<file path="src/rtl/alu_writeback.sv">
// alu_writeback: writeback stage behind the ALU and bit-manipulation units.
// Buffers up to two results and retires them in order to the register-file
// write port. The {N,V,C,Z} status register changes only when a result retires.
// Optional macro WB_BYPASS_EN adds byp_* ports that forward the youngest
// buffered entry.
module alu_writeback #(
  parameter int DATA_W = 8,
  parameter int ADDR_W = 3,
  parameter int DEPTH  = 2
) (
  input  logic              clk,
  input  logic              rst,
  input  logic              flush,
  input  logic              in_valid,
  output logic              in_ready,
  input  logic [DATA_W-1:0] in_result,
  input  logic [ADDR_W-1:0] in_dest,
  input  logic              in_flag_we,
  input  logic              in_is_bitmanip,
  input  logic              in_flag_z,
  input  logic              in_flag_n,
  input  logic              in_flag_c,
  input  logic              in_flag_v,
  output logic              rf_we,
  input  logic              rf_ready,
  output logic [ADDR_W-1:0] rf_waddr,
  output logic [DATA_W-1:0] rf_wdata,
  output logic [3:0]        status,
  output logic              busy
`ifdef WB_BYPASS_EN
  ,
  output logic              byp_valid,
  output logic [ADDR_W-1:0] byp_addr,
  output logic [DATA_W-1:0] byp_data
`endif
);

  typedef struct packed {
    logic [DATA_W-1:0] result;
    logic [ADDR_W-1:0] dest;
    logic              flag_we;
    logic              is_bitmanip;
    logic              z;
    logic              n;
    logic              c;
    logic              v;
  } entry_t;

  entry_t     mem [2];
  entry_t     head;
  entry_t     in_entry;
  logic [1:0] count;
  logic       wr_ptr;
  logic       rd_ptr;
  logic       push;
  logic       pop;

  // Handshake, head presentation and entry packing from registered state only.
  always_comb begin
    in_ready = !rst && (count < 2'(DEPTH));
    push     = in_valid && in_ready && !flush;
    busy     = (count != 2'd0);
    rf_we    = busy;
    pop      = rf_we && rf_ready;
    head     = mem[rd_ptr];
    rf_waddr = rf_we ? head.dest   : '0;
    rf_wdata = rf_we ? head.result : '0;
    in_entry = '{result: in_result, dest: in_dest, flag_we: in_flag_we,
                 is_bitmanip: in_is_bitmanip, z: in_flag_z, n: in_flag_n,
                 c: in_flag_c, v: in_flag_v};
  end

  // Storage array; contents are only observed while counted as valid.
  always_ff @(posedge clk) begin
    if (push)
      mem[wr_ptr] <= in_entry;
  end

  // Occupancy and pointers; flush wins over any same-cycle push.
  always_ff @(posedge clk or posedge rst) begin
    if (rst) begin
      count  <= '0;
      wr_ptr <= 1'b0;
      rd_ptr <= 1'b0;
    end else if (flush) begin
      count  <= '0;
      wr_ptr <= 1'b0;
      rd_ptr <= 1'b0;
    end else begin
      if (push) wr_ptr <= ~wr_ptr;
      if (pop)  rd_ptr <= ~rd_ptr;
      case ({push, pop})
        2'b10:   count <= count + 2'd1;
        2'b01:   count <= count - 2'd1;
        default: count <= count;
      endcase
    end
  end

  // Status follows the retiring head; a pop under flush still commits.
  always_ff @(posedge clk or posedge rst) begin
    if (rst)
      status <= '0;
    else if (pop && head.flag_we)
      status <= {head.n,
                 head.is_bitmanip ? 1'b0 : head.v,
                 head.is_bitmanip ? 1'b0 : head.c,
                 head.z};
  end

`ifdef WB_BYPASS_EN
  entry_t young;

  // Youngest entry sits just behind the write pointer (1-bit wrap).
  always_comb begin
    young     = mem[~wr_ptr];
    byp_valid = busy;
    byp_addr  = busy ? young.dest   : '0;
    byp_data  = busy ? young.result : '0;
  end
`endif

endmodule

</file>
<file path="config.mk">
export PLATFORM = ihp-sg13g2
export DESIGN_NAME = alu_writeback
export DESIGN_NICKNAME = d
export VERILOG_FILES = /design/src/rtl/alu_writeback.sv
export SDC_FILE = /design/constraint.sdc
export NUM_CORES = 1
export LEC_CHECK = 0
export ABC_AREA = 0
export BUFFER_PORTS_ARGS = -buffer_cell sg13g2_buf_2
export CORE_MARGIN = 22
export CORE_UTILIZATION = 55
export DETAILED_ROUTE_END_ITERATION = 10
export PLACE_DENSITY = 0.79
export SLEW_MARGIN = 30
export SYNTH_ARGS = -nofsm -noshare
export SYNTH_HDL_FRONTEND = slang
export SYNTH_SLANG_ARGS = --single-unit
export TNS_END_PERCENT = 30
</file>
<file path="constraint.sdc">
create_clock -name clk -period 1.4 [get_ports clk]
set_input_delay 0.21 -clock clk [delete_from_list [all_inputs] [get_ports clk]]
set_output_delay 0.21 -clock clk [all_outputs]
set_load 0.05 [all_outputs]
</file>
<file path="ihp-sg13g2_excerpts/config.mk">
# Some lines of ihp-sg13g2/config.mk
# The design's config.mk overrides what is set with ?=.
export DONT_USE_CELLS += \
sg13g2_lgcp_1 \
sg13g2_sighold \
sg13g2_slgcp_1 \
sg13g2_dfrbp_2
export IO_PLACER_V ?= Metal2
export IO_PLACER_H ?= Metal3
export MIN_ROUTING_LAYER    ?= Metal2
export MAX_ROUTING_LAYER    ?= Metal5
</file>
<file path="ihp-sg13g2_excerpts/tech.lef">
# Some lines of ihp-sg13g2/lef/sg13g2_tech.lef
LAYER Metal1
  TYPE ROUTING ;
  DIRECTION HORIZONTAL ;
  PITCH 0.42 ;
  WIDTH 0.16 ;
END Metal1
LAYER Metal2
  TYPE ROUTING ;
  DIRECTION VERTICAL ;
  PITCH 0.48 ;
  WIDTH 0.20 ;
END Metal2
LAYER Metal3
  TYPE ROUTING ;
  DIRECTION HORIZONTAL ;
  PITCH 0.42 ;
  WIDTH 0.20 ;
END Metal3
LAYER Metal4
  TYPE ROUTING ;
  DIRECTION VERTICAL ;
  PITCH 0.48 ;
  WIDTH 0.20 ;
END Metal4
LAYER Metal5
  TYPE ROUTING ;
  DIRECTION HORIZONTAL ;
  PITCH 0.42 ;
  WIDTH 0.20 ;
END Metal5
# Some lines of ihp-sg13g2/lef/sg13g2_stdcell.lef
SITE CoreSite
  CLASS CORE ;
  SIZE 0.48 BY 3.78 ;
END CoreSite
</file>
<file path="ihp-sg13g2_excerpts/setRC.tcl">
# Some lines of ihp-sg13g2/setRC.tcl
# kohm/um and pF/um, for estimates until the routed wires are extracted.
set_layer_rc -layer Metal2 -resistance 2.53519E-03 -capacitance 1.69121E-04
set_layer_rc -layer Metal3 -resistance 1.54329E-03 -capacitance 1.82832E-04
set_layer_rc -layer Metal4 -resistance 6.31424E-04 -capacitance 1.66454E-04
set_layer_rc -layer Metal5 -resistance 6.84051E-04 -capacitance 8.57431E-05
set_wire_rc -signal -resistance 2.07259E-03 -capacitance 1.73072E-04
set_wire_rc -clock -resistance 2.48603E-03 -capacitance 1.44812E-04
</file>
<file path="ihp-sg13g2_excerpts/cells.lib">
/* An excerpt, not the whole library; the values are those that the flow read. It holds, for a
   selection of cell families, the type with the most total area after synthesis (run 1). It also
   covers part of the worst setup path after layout (run 1). Delay tables are given for some arcs of
   that path, cut to the rows and columns near its slews and loads. Everything else is left out. */
/* ihp-sg13g2/lib/sg13g2_stdcell_typ_1p20V_25C.lib */
library (sg13g2_stdcell_typ_1p20V_25C) {
  delay_model : table_lookup;
  capacitive_load_unit (1,pf);
  leakage_power_unit : "1pW";
  time_unit : "1ns";
  voltage_unit : "1V";
  nom_temperature : 25;
  nom_voltage : 1.2;
  operating_conditions (sg13g2_stdcell_typ_1p20V_25C) {
    process : 1;
    temperature : 25;
    voltage : 1.2;
  }
  lu_table_template (TIMING_DELAY_7x7ds1) {
    variable_1 : input_net_transition;
    variable_2 : total_output_net_capacitance;
  }
  cell (sg13g2_a21oi_1) {
    area : 9.072;
    cell_leakage_power : 114.477;
    pin (Y) {
      direction : "output";
      function : "!((A1*A2)+B1)";
      timing () {
        related_pin : "A2";
        timing_sense : negative_unate;
        timing_type : combinational;
        cell_rise (TIMING_DELAY_7x7ds1) {
          index_1 ("0.0186, 0.0966");
          index_2 ("0.001, 0.0234");
          values ( \
            "0.0549455, 0.186451", \
            "0.0831245, 0.219637" \
          );
        }
      }
    }
    pin (A1) {
      direction : "input";
      capacitance : 0.00301392;
    }
    pin (A2) {
      direction : "input";
      capacitance : 0.00304949;
    }
    pin (B1) {
      direction : "input";
      capacitance : 0.00287829;
    }
  }
  cell (sg13g2_buf_1) {
    area : 7.2576;
    cell_leakage_power : 110.317;
    pin (X) {
      direction : "output";
      function : "A";
      timing () {
        related_pin : "A";
        timing_sense : positive_unate;
        timing_type : combinational;
        cell_fall (TIMING_DELAY_7x7ds1) {
          index_1 ("0.0186, 0.0966, 0.174");
          index_2 ("0.0234, 0.039");
          values ( \
            "0.107891, 0.142774", \
            "0.142136, 0.177085", \
            "0.163464, 0.198522" \
          );
        }
      }
    }
    pin (A) {
      direction : "input";
      capacitance : 0.00226339;
    }
  }
  cell (sg13g2_dfrbpq_1) {
    area : 48.9888;
    cell_leakage_power : 510.516;
    pin (Q) {
      direction : "output";
      function : "IQ";
    }
    pin (CLK) {
      direction : "input";
      capacitance : 0.00276968;
    }
    pin (D) {
      direction : "input";
      capacitance : 0.00141962;
    }
    pin (RESET_B) {
      direction : "input";
      capacitance : 0.00508666;
    }
    ff (IQ,IQN) {
      clear : "RESET_B'";
      clocked_on : "CLK";
      next_state : "D";
    }
  }
  cell (sg13g2_dfrbpq_2) {
    area : 50.8032;
    pin (Q) {
      direction : "output";
      function : "IQ";
      timing () {
        related_pin : "CLK";
        timing_sense : non_unate;
        timing_type : rising_edge;
        cell_fall (TIMING_DELAY_7x7ds1) {
          index_1 ("0.0186, 0.0966, 0.174");
          index_2 ("0.001, 0.0468, 0.078");
          values ( \
            "0.166796, 0.229169, 0.264228", \
            "0.204373, 0.266674, 0.301771", \
            "0.229688, 0.291984, 0.327085" \
          );
        }
      }
    }
    pin (CLK) {
      direction : "input";
      capacitance : 0.00277906;
    }
    pin (D) {
      direction : "input";
      capacitance : 0.00142328;
    }
    pin (RESET_B) {
      direction : "input";
      capacitance : 0.00513072;
    }
    ff (IQ,IQN) {
      clear : "RESET_B'";
      clocked_on : "CLK";
      next_state : "D";
    }
  }
  cell (sg13g2_mux2_1) {
    area : 18.144;
    cell_leakage_power : 246.339;
    pin (X) {
      direction : "output";
      function : "(!S*A0)+(S*A1)";
    }
    pin (A0) {
      direction : "input";
      capacitance : 0.00278055;
    }
    pin (A1) {
      direction : "input";
      capacitance : 0.00288461;
    }
    pin (S) {
      direction : "input";
      capacitance : 0.00505031;
    }
  }
  cell (sg13g2_nand2b_1) {
    area : 9.072;
    cell_leakage_power : 128.618;
    pin (Y) {
      direction : "output";
      function : "!(!A_N*B)";
      timing () {
        related_pin : "A_N";
        timing_sense : positive_unate;
        timing_type : combinational;
        cell_fall (TIMING_DELAY_7x7ds1) {
          index_1 ("0.0966, 0.174");
          index_2 ("0.001, 0.0234, 0.039");
          values ( \
            "0.0948581, 0.191487, 0.25572", \
            "0.11484, 0.211766, 0.276001" \
          );
        }
      }
    }
    pin (A_N) {
      direction : "input";
      capacitance : 0.00224218;
    }
    pin (B) {
      direction : "input";
      capacitance : 0.00302537;
    }
  }
}
</file>
* Use of the excerpt's cells after synthesis (run 1)
** Cells by type
- dfrbpq_1 :: number 42, area of all instances 2057.5 sq um
- mux2_1 :: number 33, area of all instances 598.8 sq um
- nand2b_1 :: number 15, area of all instances 136.1 sq um
- a21oi_1 :: number 14, area of all instances 127.0 sq um
- buf_1 :: number 6, area of all instances 43.5 sq um
- types not in the excerpt (17) :: number 47, area of all instances 533.4 sq um
- all cells :: number 157, area of all instances 3496.3 sq um

* Slew, load and delay along the final worst setup path (run 1)
Loads are pin plus wire capacitance. Wire resistance can move a delay away from a plain table lookup.
** Start of the path
- Path type :: register -> output
- Clock arrival at the launching flip-flop :: 0.2219 ns
** Arcs
- dfrbpq_2 :: arc CLK->Q, edge in and out rise->fall, wire delay to the input 0.0000 ns, slew at the input 0.0403 ns, load capacitance 0.0407 pF, arc delay 0.2306 ns, arrival at the output 0.4525 ns
- buf_2 :: arc A->X, edge in and out fall->fall, wire delay to the input 0.0006 ns, slew at the input 0.0752 ns, load capacitance 0.0167 pF, arc delay 0.1087 ns, arrival at the output 0.5618 ns
- buf_1 :: arc A->X, edge in and out fall->fall, wire delay to the input 0.0001 ns, slew at the input 0.0388 ns, load capacitance 0.0342 pF, arc delay 0.1406 ns, arrival at the output 0.7025 ns
- nand2b_1 :: arc A_N->Y, edge in and out fall->fall, wire delay to the input 0.0004 ns, slew at the input 0.1114 ns, load capacitance 0.0044 pF, arc delay 0.1134 ns, arrival at the output 0.8163 ns
- a21oi_1 :: arc A2->Y, edge in and out fall->rise, wire delay to the input 0.0000 ns, slew at the input 0.0422 ns, load capacitance 0.0070 pF, arc delay 0.0988 ns, arrival at the output 0.9152 ns
- buf_2 :: arc A->X, edge in and out rise->rise, wire delay to the input 0.0001 ns, slew at the input 0.0940 ns, load capacitance 0.0532 pF, arc delay 0.1719 ns, arrival at the output 1.0872 ns
** At the end point
- Data arrival time :: 1.0880 ns
- Required time :: 1.1900 ns
- Path slack :: 0.1020 ns

==> results of run 1 <==
[worst max-delay path by stage]
stage | startpoint | endpoint
floorplan | rd_ptr | rf_waddr[0]
global placement | in_valid | mem[1][11]
detailed placement | rst | mem[0][11]
CTS | rd_ptr | rf_wdata[1]
global route | count[1] | rf_wdata[3]
finish | rd_ptr | rf_wdata[1]
[state kept, by name, indices dropped and copies added (netlist names)]
register / count
mem: 34
status: 4
wr_ptr: 1
rd_ptr: 1
count: 2
[worst reg2reg max path, stage by stage, from the launching register on]
cell      delay [ns]
dfrbpq_1        0.25
nor2_1          0.09
nand3_1         0.30
buf_8           0.18
mux2_1          0.14
[per-stage QoR]
step / total power [mW] / setup WS (ns)
final: 3.10 / 0.102
after global routing: 3.22 / 0.00272
after global placement: 2.58 / 0.249
after floorplan: 2.45 / 0.270
after CTS: 3.12 / 0.0387
after detailed placement: 2.60 / 0.207
[power groups by stage]
stage	Sequential [mW]	Combinational (mW)	Clock [mW]
floorplan	2.15	0.295	0
global placement	2.10	0.481	0
detailed placement	2.11	0.492	0
CTS	2.09	0.496	0.537
global route	2.11	0.529	0.579
finish	2.09	0.490	0.522
[placed cells by master (no fill, tap or decap)]
cell type	count
a21oi_1	14
a22oi_1	2
buf_1	7
buf_2	41
buf_4	10
buf_8	1
dfrbpq_1	41
dfrbpq_2	1
inv_1	8
mux2_1	33
mux2_2	7
nand2_1	12
nand2b_1	15
nand2b_2	1
nand3_1	1
nand3b_1	2
nor2_1	5
nor2b_1	2
nor4_2	1
o21ai_1	4
or3_2	2
tiehi	34
xor2_1	2
[metal layers]
metal	vias to the layer above	wire (um)
Metal1	710	-
Metal2	579	3300
Metal3	16	2520
Metal4	0	97
Metal5	-	0
[final cells by class]
class / instances / area [sq um]
clock buffers: 9 / 131
clock inverters: 6 / 32.7
fillers: 273 / 1720
inverters: 2 / 10.9
multi-input cells: 103 / 1330
flip-flops and latches: 42 / 2060
tie cells: 34 / 247
repair buffers: 50 / 461
[cells by family after synthesis]
group,after synthesis
simple gates,41
xor+xnor,2
mux,40
flops,42
buf+inv,11
other cells,1
compound gates,20
[timing repair]
action	4_1_cts	5_1_grt
hold buffers	0	0
hold endpoints to repair	0	0
setup endpoints to repair	0	4
gates resized for setup	0	1
==> results.json, run 1 <==
{
  "design_area_sq_um": 4270,
  "crit_fanout": 8,
  "die_h_um": 124,
  "critPathBufInv": 3,
  "portBuffers": 39,
  "clock_path_buffers": 2,
  "maxSlewViolCount": 0,
  "holdCritPathClass": "input pin to register",
  "dieArea_sq_um": 15300,
  "cp-end-kind": "primary output",
  "use_metal4": 0,
  "max_slew_margin": 0.867,
  "powerDensity_nw_per_um2": 726,
  "fmax_mhz": 770,
  "vias": 1305,
  "ys_seq_area_frac": 0.588,
  "io_pins": 40,
  "metal2_usage": 0.144,
  "synth_mux_area_frac": 0.211,
  "vias_per_cell": 5.30,
  "status": "finished clean",
  "synth_comb_area_leader": "multiplexers",
  "vdd_drop_max_mv": 5.71,
  "synth.most_common_cell": "dfrbpq_1",
  "p_leak_nw": 132,
  "critPathMostFrequentCell": "buf_2",
  "crit_slowest_cell": "dfrbpq_2",
  "fin_crit_sh": 0.927,
  "h-tree-depth": 3,
  "ys_types": 22,
  "synth_top_area_cell": "dfrbpq_1",
  "antenna_left": 0,
  "critPathMaxStageDelay_ns": 0.23,
  "postCtsSetupRepairBufs": 0,
  "drc": 0,
  "cp_num_cells": 5,
  "area_growth_pct": 22.2,
  "drive_gt1_frac": 0.260,
  "worstPathArrival_ns": 1.09,
  "synth_ff_type": "dfrbpq_1",
  "finalSetupViolCount": 0,
  "dr.pass1.iters": 4,
  "die_w_um": 124,
  "nets": 264,
  "synth.cell_area_sq_um": 3500,
  "p_clk_frac": 0.169,
  "final_util": 0.713,
  "instances_no_fill": 246,
  "cts_tree": "done",
  "track_usage": 0.0560,
  "first_iter_violations": 55,
  "hp-start": "flush",
  "grt_max_degree": 9,
  "path_class": "register to primary output",
  "swShare": 0.199,
  "drt-wirelength-per-cell_um": 24.0,
  "hold_viol_final": 0,
  "r2r-start": "count[1]",
  "fin_hold_ws_ns": 0.148,
  "power.share.combinational": 0.158,
  "routed_wl_um": 5910,
  "skew_ns": 0.00544,
  "synth_top_area_frac": 0.588,
  "grt_setup_unrepaired": "false",
  "synthSimpleGateAreaFrac": 0.108,
  "regToRegEndpoint": "mem[1][3]",
  "avgSynthCellArea_sq_um": 22.3,
  "clock-sinks": 42,
  "gp_congestion": 0.526,
  "ys_top_cells_by_count": "dfrbpq_1, mux2_1, nand2b_1",
  "dp.cells": 231,
  "first_global_vias": 1427,
  "ys_ff_latch": 42,
  "place_area_sq_um": 4110,
  "grt_overflow": 0,
  "intPower_mw": 2.48,
  "yosysWarnings": 1,
  "antenna_found_initial": 0,
  "power.share.sequential": 0.673,
  "cts-root-buf": "buf_4",
  "worst_pin_slew_ns": 0.333,
  "start_util": 0.584,
  "tns_ns": 0,
  "grt-busiest-layer": "Metal2",
  "tap_cells": 0,
  "synth-xor-area-share": 0.00830,
  "numCtsBuffers": 9,
  "start_kind": "register",
  "diodes": 0,
  "clk_latency_ns": 0.23,
  "rows": 20,
  "rrSetupSlack_ns": 0.31,
  "synthTopCellsByArea": "dfrbpq_1, mux2_1, mux2_2",
  "clk_pin_slew_ns": 0.05,
  "hold_path_end": "wr_ptr",
  "cp.required_ns": 1.19,
  "rr_worst_depth": 4,
  "syn_inst": 157,
  "period_minus_slack_ns": 1.30,
  "crit_chain": "buf_2 -> buf_1 -> nand2b_1 -> a21oi_1 -> buf_2",
  "dp_hpwl_um": 4660,
  "drv_fanout": 0,
  "grt_util_metal3": 0.0874,
  "cap_violations": 0,
  "synth-compound-area-share": 0.0529,
  "switchingPower_mw": 0.617,
  "grt_pass1_wl_um": 9260,
  "core-area_sq_um": 5990,
  "path_delay_family": "buffers and inverters",
  "holdPathStages": 2
}
Power figures use the tool's default switching activity.
==> inputs of run 2 (changes only) <==
BUFFER_PORTS_ARGS = unset   (was -buffer_cell sg13g2_buf_2)
CORE_UTILIZATION = 60   (was 55)
DONT_BUFFER_PORTS = 1   (was unset)
PLACE_DENSITY = unset   (was 0.79)
PLACE_DENSITY_LB_ADDON = 0.15   (was unset)
==> run 2 against run 1 <==
  * Sequential share of layout area is 3.4 points higher
  * Combinational power is 30% lower
  * Clock skew is 0.00090 ns lower
  * Global-route usage is 0.086 points higher
  * Utilization is 1.8 points lower
  * Critical endpoint is now rf_wdata[3]
  * Largest cell class unchanged
  * Highest routed layer unchanged
==> results.json, run 2 (synthesis gave the netlist of run 1 again) <==
{
  "hold_viol_final": 0,
  "track_usage": 0.0569,
  "drv_fanout": 0,
  "place_area_sq_um": 3820,
  "postCtsSetupRepairBufs": 0,
  "numCtsBuffers": 9,
  "antenna_found_initial": 0,
  "cts_hold_repair.buffers": 0,
  "dp_hpwl_um": 4450,
  "powerDensity_nw_per_um2": 761,
  "gp_congestion": 0.503,
  "cp-end-kind": "primary output",
  "grt_setup_unrepaired": "false",
  "r2r-start": "count[1]",
  "cp.required_ns": 1.19,
  "nets": 236,
  "portBuffers": 0,
  "ctsResizeCount": 0,
  "vdd_drop_max_mv": 5.05,
  "power.share.sequential": 0.716,
  "core-area_sq_um": 5730,
  "status": "finished clean",
  "p_leak_nw": 131,
  "worstPathArrival_ns": 1.09,
  "period_minus_slack_ns": 1.30,
  "multi_input_area_sq_um": 1330,
  "power.share.combinational": 0.113,
  "cts-root-buf": "buf_4",
  "die_w_um": 120,
  "dr.pass1.iters": 4,
  "drc": 0,
  "maxSlewViolCount": 0,
  "io_pins": 40,
  "h-tree-depth": 3,
  "regToRegEndpoint": "mem[0][3]",
  "tap_cells": 0,
  "dieArea_sq_um": 14500,
  "start_kind": "register",
  "holdCritPathClass": "input pin to register",
  "first_global_vias": 1338,
  "vias_per_cell": 5.56,
  "diodes": 0,
  "path_class": "register to primary output",
  "regArea_sq_um": 2060,
  "max_slew_margin": 0.820,
  "clk_latency_ns": 0.22,
  "drive_gt1_frac": 0.106,
  "clk_pin_slew_ns": 0.05,
  "design_area_sq_um": 3990,
  "intPower_mw": 2.44,
  "tns_ns": 0,
  "reg_top3": "mem: 34 flops, status: 4 flops, count: 2 flops",
  "finalSetupViolCount": 0,
  "vias": 1212,
  "largest_register_ffs": 34,
  "final_cell_mix": "dfrbpq_1, tiehi, mux2_1",
  "drt-wirelength-per-cell_um": 25.4,
  "fmax_mhz": 770,
  "grt_max_degree": 9,
  "grt_overflow": 0,
  "area_growth_pct": 14.1,
  "rows": 20,
  "start_util": 0.610,
  "total_power_mw": 3.04,
  "crit_fanout": 7,
  "routed_wl_um": 5550,
  "fin_crit_sh": 0.928,
  "crit_end": "rf_wdata[3]",
  "switchingPower_mw": 0.598,
  "timing.final.ws_setup_ns": 0.101,
  "layout_commonest_cell": "dfrbpq_1",
  "clock_path_buffers": 2,
  "rr_worst_depth": 4,
  "fin_hold_ws_ns": 0.0333,
  "first_iter_violations": 53,
  "dpl_worst_slack_ns": 0.245,
  "p_clk_frac": 0.172,
  "antenna_left": 0,
  "regMostFlops": "mem",
  "grt_pass1_wl_um": 8700,
  "swShare": 0.197,
  "cap_violations": 0,
  "die_h_um": 120,
  "fillerInstances": 262,
  "clock-sinks": 42,
  "worst_pin_slew_ns": 0.452,
  "critPathLaunch": "rd_ptr",
  "rrSetupSlack_ns": 0.22,
  "skew_ns": 0.00455,
  "cts_tree": "done"
}
-- run 2: changes by cell type in the layout (fill, tap and decap cells not counted) --
cell and change:
buf_1 +12, buf_4 -1, dfrbpq_2 -1, dfrbpq_1 +1, buf_2 -39
-- run 2: final cells by class --
cell class,instances,area share
clock inverter,6,0.00819
sequential,42,0.516
tie,34,0.0619
clock buffer,9,0.0328
timing repair buffer,22,0.0450
inverter,2,0.00273
multi-input combinational,103,0.333
-- run 2: metrics by stage --
step	cells	util
final	218	0.696
after global routing	218	0.696
after CTS	218	0.696
after detailed placement	203	0.667
after global placement	203	0.667
after floorplan	190	-
-- run 2: power groups by stage --
stage,sequential [mW],clock (mW),combinational (mW)
2_1_floorplan,2.15,0,0.295
3_3_place_gp,2.19,0,0.327
3_5_place_dp,2.20,0,0.339
4_1_cts,2.18,0.534,0.342
5_1_grt,2.20,0.579,0.370
6_report,2.17,0.521,0.342
-- run 2: critical path: stages, from the launching register on --
cell,delay (ns)
dfrbpq_1,0.27
buf_1,0.18
nand2_1,0.09
a21oi_1,0.10
buf_1,0.23
-- run 2: worst min path at each step --
stage / start / cells past startpoint / slack [ns] / to
5_1_grt: flush / 1 / 0.02 / count[1]
3_3_place_gp: flush / 1 / 0.27 / wr_ptr
4_1_cts: flush / 1 / 0.03 / count[1]
6_report: flush / 1 / 0.03 / count[1]
3_5_place_dp: flush / 1 / 0.27 / rd_ptr
2_1_floorplan: flush / 1 / 0.26 / count[0]
-- run 2: routing by layer --
layer	wire length (um)	track usage	part of all wire
Metal2	3100	0.149	0.56
Metal3	2380	0.0859	0.43
Metal4	73	0.00135	0.013
Metal5	0	0	0
==> inputs of run 3 (changes only) <==
REMOVE_ABC_BUFFERS = 1   (was unset)
==> run 3 against run 2 <==
  * Combinational power about the same
  * Design area increased by 0.59%
  * Worst hold slack improved by 0.0041 ns
  * Die area unchanged
  * Sequential power about the same
  * Global-route usage about the same
  * Via count increased by 0.99%
  * Wire length decreased by 0.52%
  * Maximum frequency increased by 3.5%
  * Critical path depth unchanged
  * Critical endpoint is now rf_wdata[1]
  * Largest power group unchanged
==> results.json, run 3 (synthesis gave the netlist of run 1 again) <==
{
  "final_cell_mix": "dfrbpq_1, tiehi, mux2_1",
  "r2r-start": "count[1]",
  "status": "finished clean",
  "dieArea_sq_um": 14500,
  "antenna_found_initial": 0,
  "drt-wirelength-per-cell_um": 25.0,
  "grt_setup_unrepaired": "false",
  "rrSetupSlack_ns": 0.31,
  "clock-sinks": 42,
  "tns_ns": 0,
  "period_minus_slack_ns": 1.25,
  "first_iter_violations": 46,
  "finalSetupViolCount": 0,
  "max_slew_margin": 0.902,
  "cap_violations": 0,
  "crit_fanout": 8,
  "crit_slowest_cell": "dfrbpq_1",
  "dr.max_layer_used": "Metal4",
  "dr.pass1.iters": 4,
  "skew_ns": 0.00496,
  "first_global_vias": 1280,
  "track_usage": 0.0573,
  "start_util": 0.610,
  "dp_hpwl_um": 4440,
  "largest_register_ffs": 34,
  "layout_commonest_cell": "dfrbpq_1",
  "powerDensity_nw_per_um2": 753,
  "numCtsBuffers": 9,
  "cts_tree": "done",
  "worstPathArrival_ns": 1.04,
  "grt_pass1_wl_um": 8690,
  "total_power_mw": 3.02,
  "ctsResizeCount": 0,
  "nets": 239,
  "rows": 20,
  "cp.required_ns": 1.19,
  "routed_wl_um": 5520,
  "fillerInstances": 257,
  "reg_top3": "mem: 34 flops, status: 4 flops, count: 2 flops",
  "wl_metal2_um": 3180,
  "vdd_drop_max_mv": 6.17,
  "vias_per_cell": 5.54,
  "path_class": "register to primary output",
  "rr_worst_depth": 4,
  "clk_latency_ns": 0.23,
  "io_pins": 40,
  "tap_cells": 0,
  "fin_crit_sh": 0.896,
  "diodes": 0,
  "cp_num_cells": 4,
  "antenna_left": 0,
  "critPathMaxStageDelay_ns": 0.23,
  "postCtsSetupRepairBufs": 0,
  "path_delay_family": "buffers and inverters",
  "critPathBufInv": 2,
  "crit_end": "rf_wdata[1]",
  "multi_input_area_sq_um": 1330,
  "regToRegEndpoint": "status[3]",
  "drc": 0,
  "worst_pin_slew_ns": 0.245,
  "drive_gt1_frac": 0.145,
  "metal4_length_um": 126,
  "portBuffers": 0,
  "cp-end-kind": "primary output",
  "area_growth_pct": 14.7,
  "drv_fanout": 0,
  "holdCritPathClass": "input pin to register",
  "gp_congestion": 0.498,
  "grt_overflow": 0,
  "critPathLaunch": "count[1]",
  "fmax_mhz": 797,
  "p_leak_nw": 131,
  "cts_hold_repair.buffers": 0,
  "die_w_um": 120,
  "clock_path_buffers": 2,
  "regArea_sq_um": 2060,
  "h-tree-depth": 3,
  "clk_pin_slew_ns": 0.05,
  "start_kind": "register",
  "grt_max_degree": 9,
  "regMostFlops": "mem",
  "vias": 1224,
  "die_h_um": 120,
  "hold_viol_final": 0,
  "cts-root-buf": "buf_4",
  "maxSlewViolCount": 0,
  "crit_chain": "nor2_1 -> buf_2 -> a21oi_1 -> buf_1",
  "core-area_sq_um": 5730,
  "wl_metal3_um": 2210
}
==> run 3: changes by cell type in the layout (fill, tap and decap cells not counted) <==
cell	change
buf_8	-1
buf_2	+10
buf_1	-6
==> run 3: cell type report <==
type	count	share of cell area
Clock buffer	9	0.0326
Tie cell	34	0.0615
Clock inverter	6	0.00814
Sequential cell	42	0.513
Inverter	2	0.00271
Multi-Input combinational cell	103	0.332
Timing Repair Buffer	25	0.0507
==> run 3: worst min-delay path by stage <==
stage	slack (ns)	startpoint	endpoint	depth (start not counted)
2_1_floorplan	0.26	flush	count[0]	1
3_3_place_gp	0.27	flush	wr_ptr	1
3_5_place_dp	0.27	flush	count[0]	1
4_1_cts	0.03	flush	wr_ptr	1
5_1_grt	0.01	flush	wr_ptr	1
6_report	0.04	flush	wr_ptr	1
==> run 3: layer usage <==
| metal | up-vias | track usage |
|---|---|---|
| Metal1 | 664 | - |
| Metal5 | - | 0 |
| Metal2 | 537 | 0.159 |
| Metal4 | 0 | 0.00101 |
| Metal3 | 23 | 0.0804 |
==> run 3: metrics by stage <==
stage | hold slack (ns) | instance area (sq um) | cells | worst slack (ns) | utilization
after floorplan | 0.263 | 3650 | 181 | 0.0590 | -
after global placement | 0.268 | 3850 | 206 | 0.305 | 0.671
after detailed placement | 0.268 | 3850 | 206 | 0.261 | 0.671
after CTS | 0.0275 | 4010 | 221 | 0.0660 | 0.699
after global routing | 0.00981 | 4010 | 221 | 0.0567 | 0.700
final | 0.0373 | 4010 | 221 | 0.145 | 0.700
==> run 3: power breakdown <==
part           switching (mW)  internal [mW]  total, mW
Clock                   0.262          0.249      0.511
Sequential              0.181           1.99       2.17
Combinational           0.138          0.203      0.341
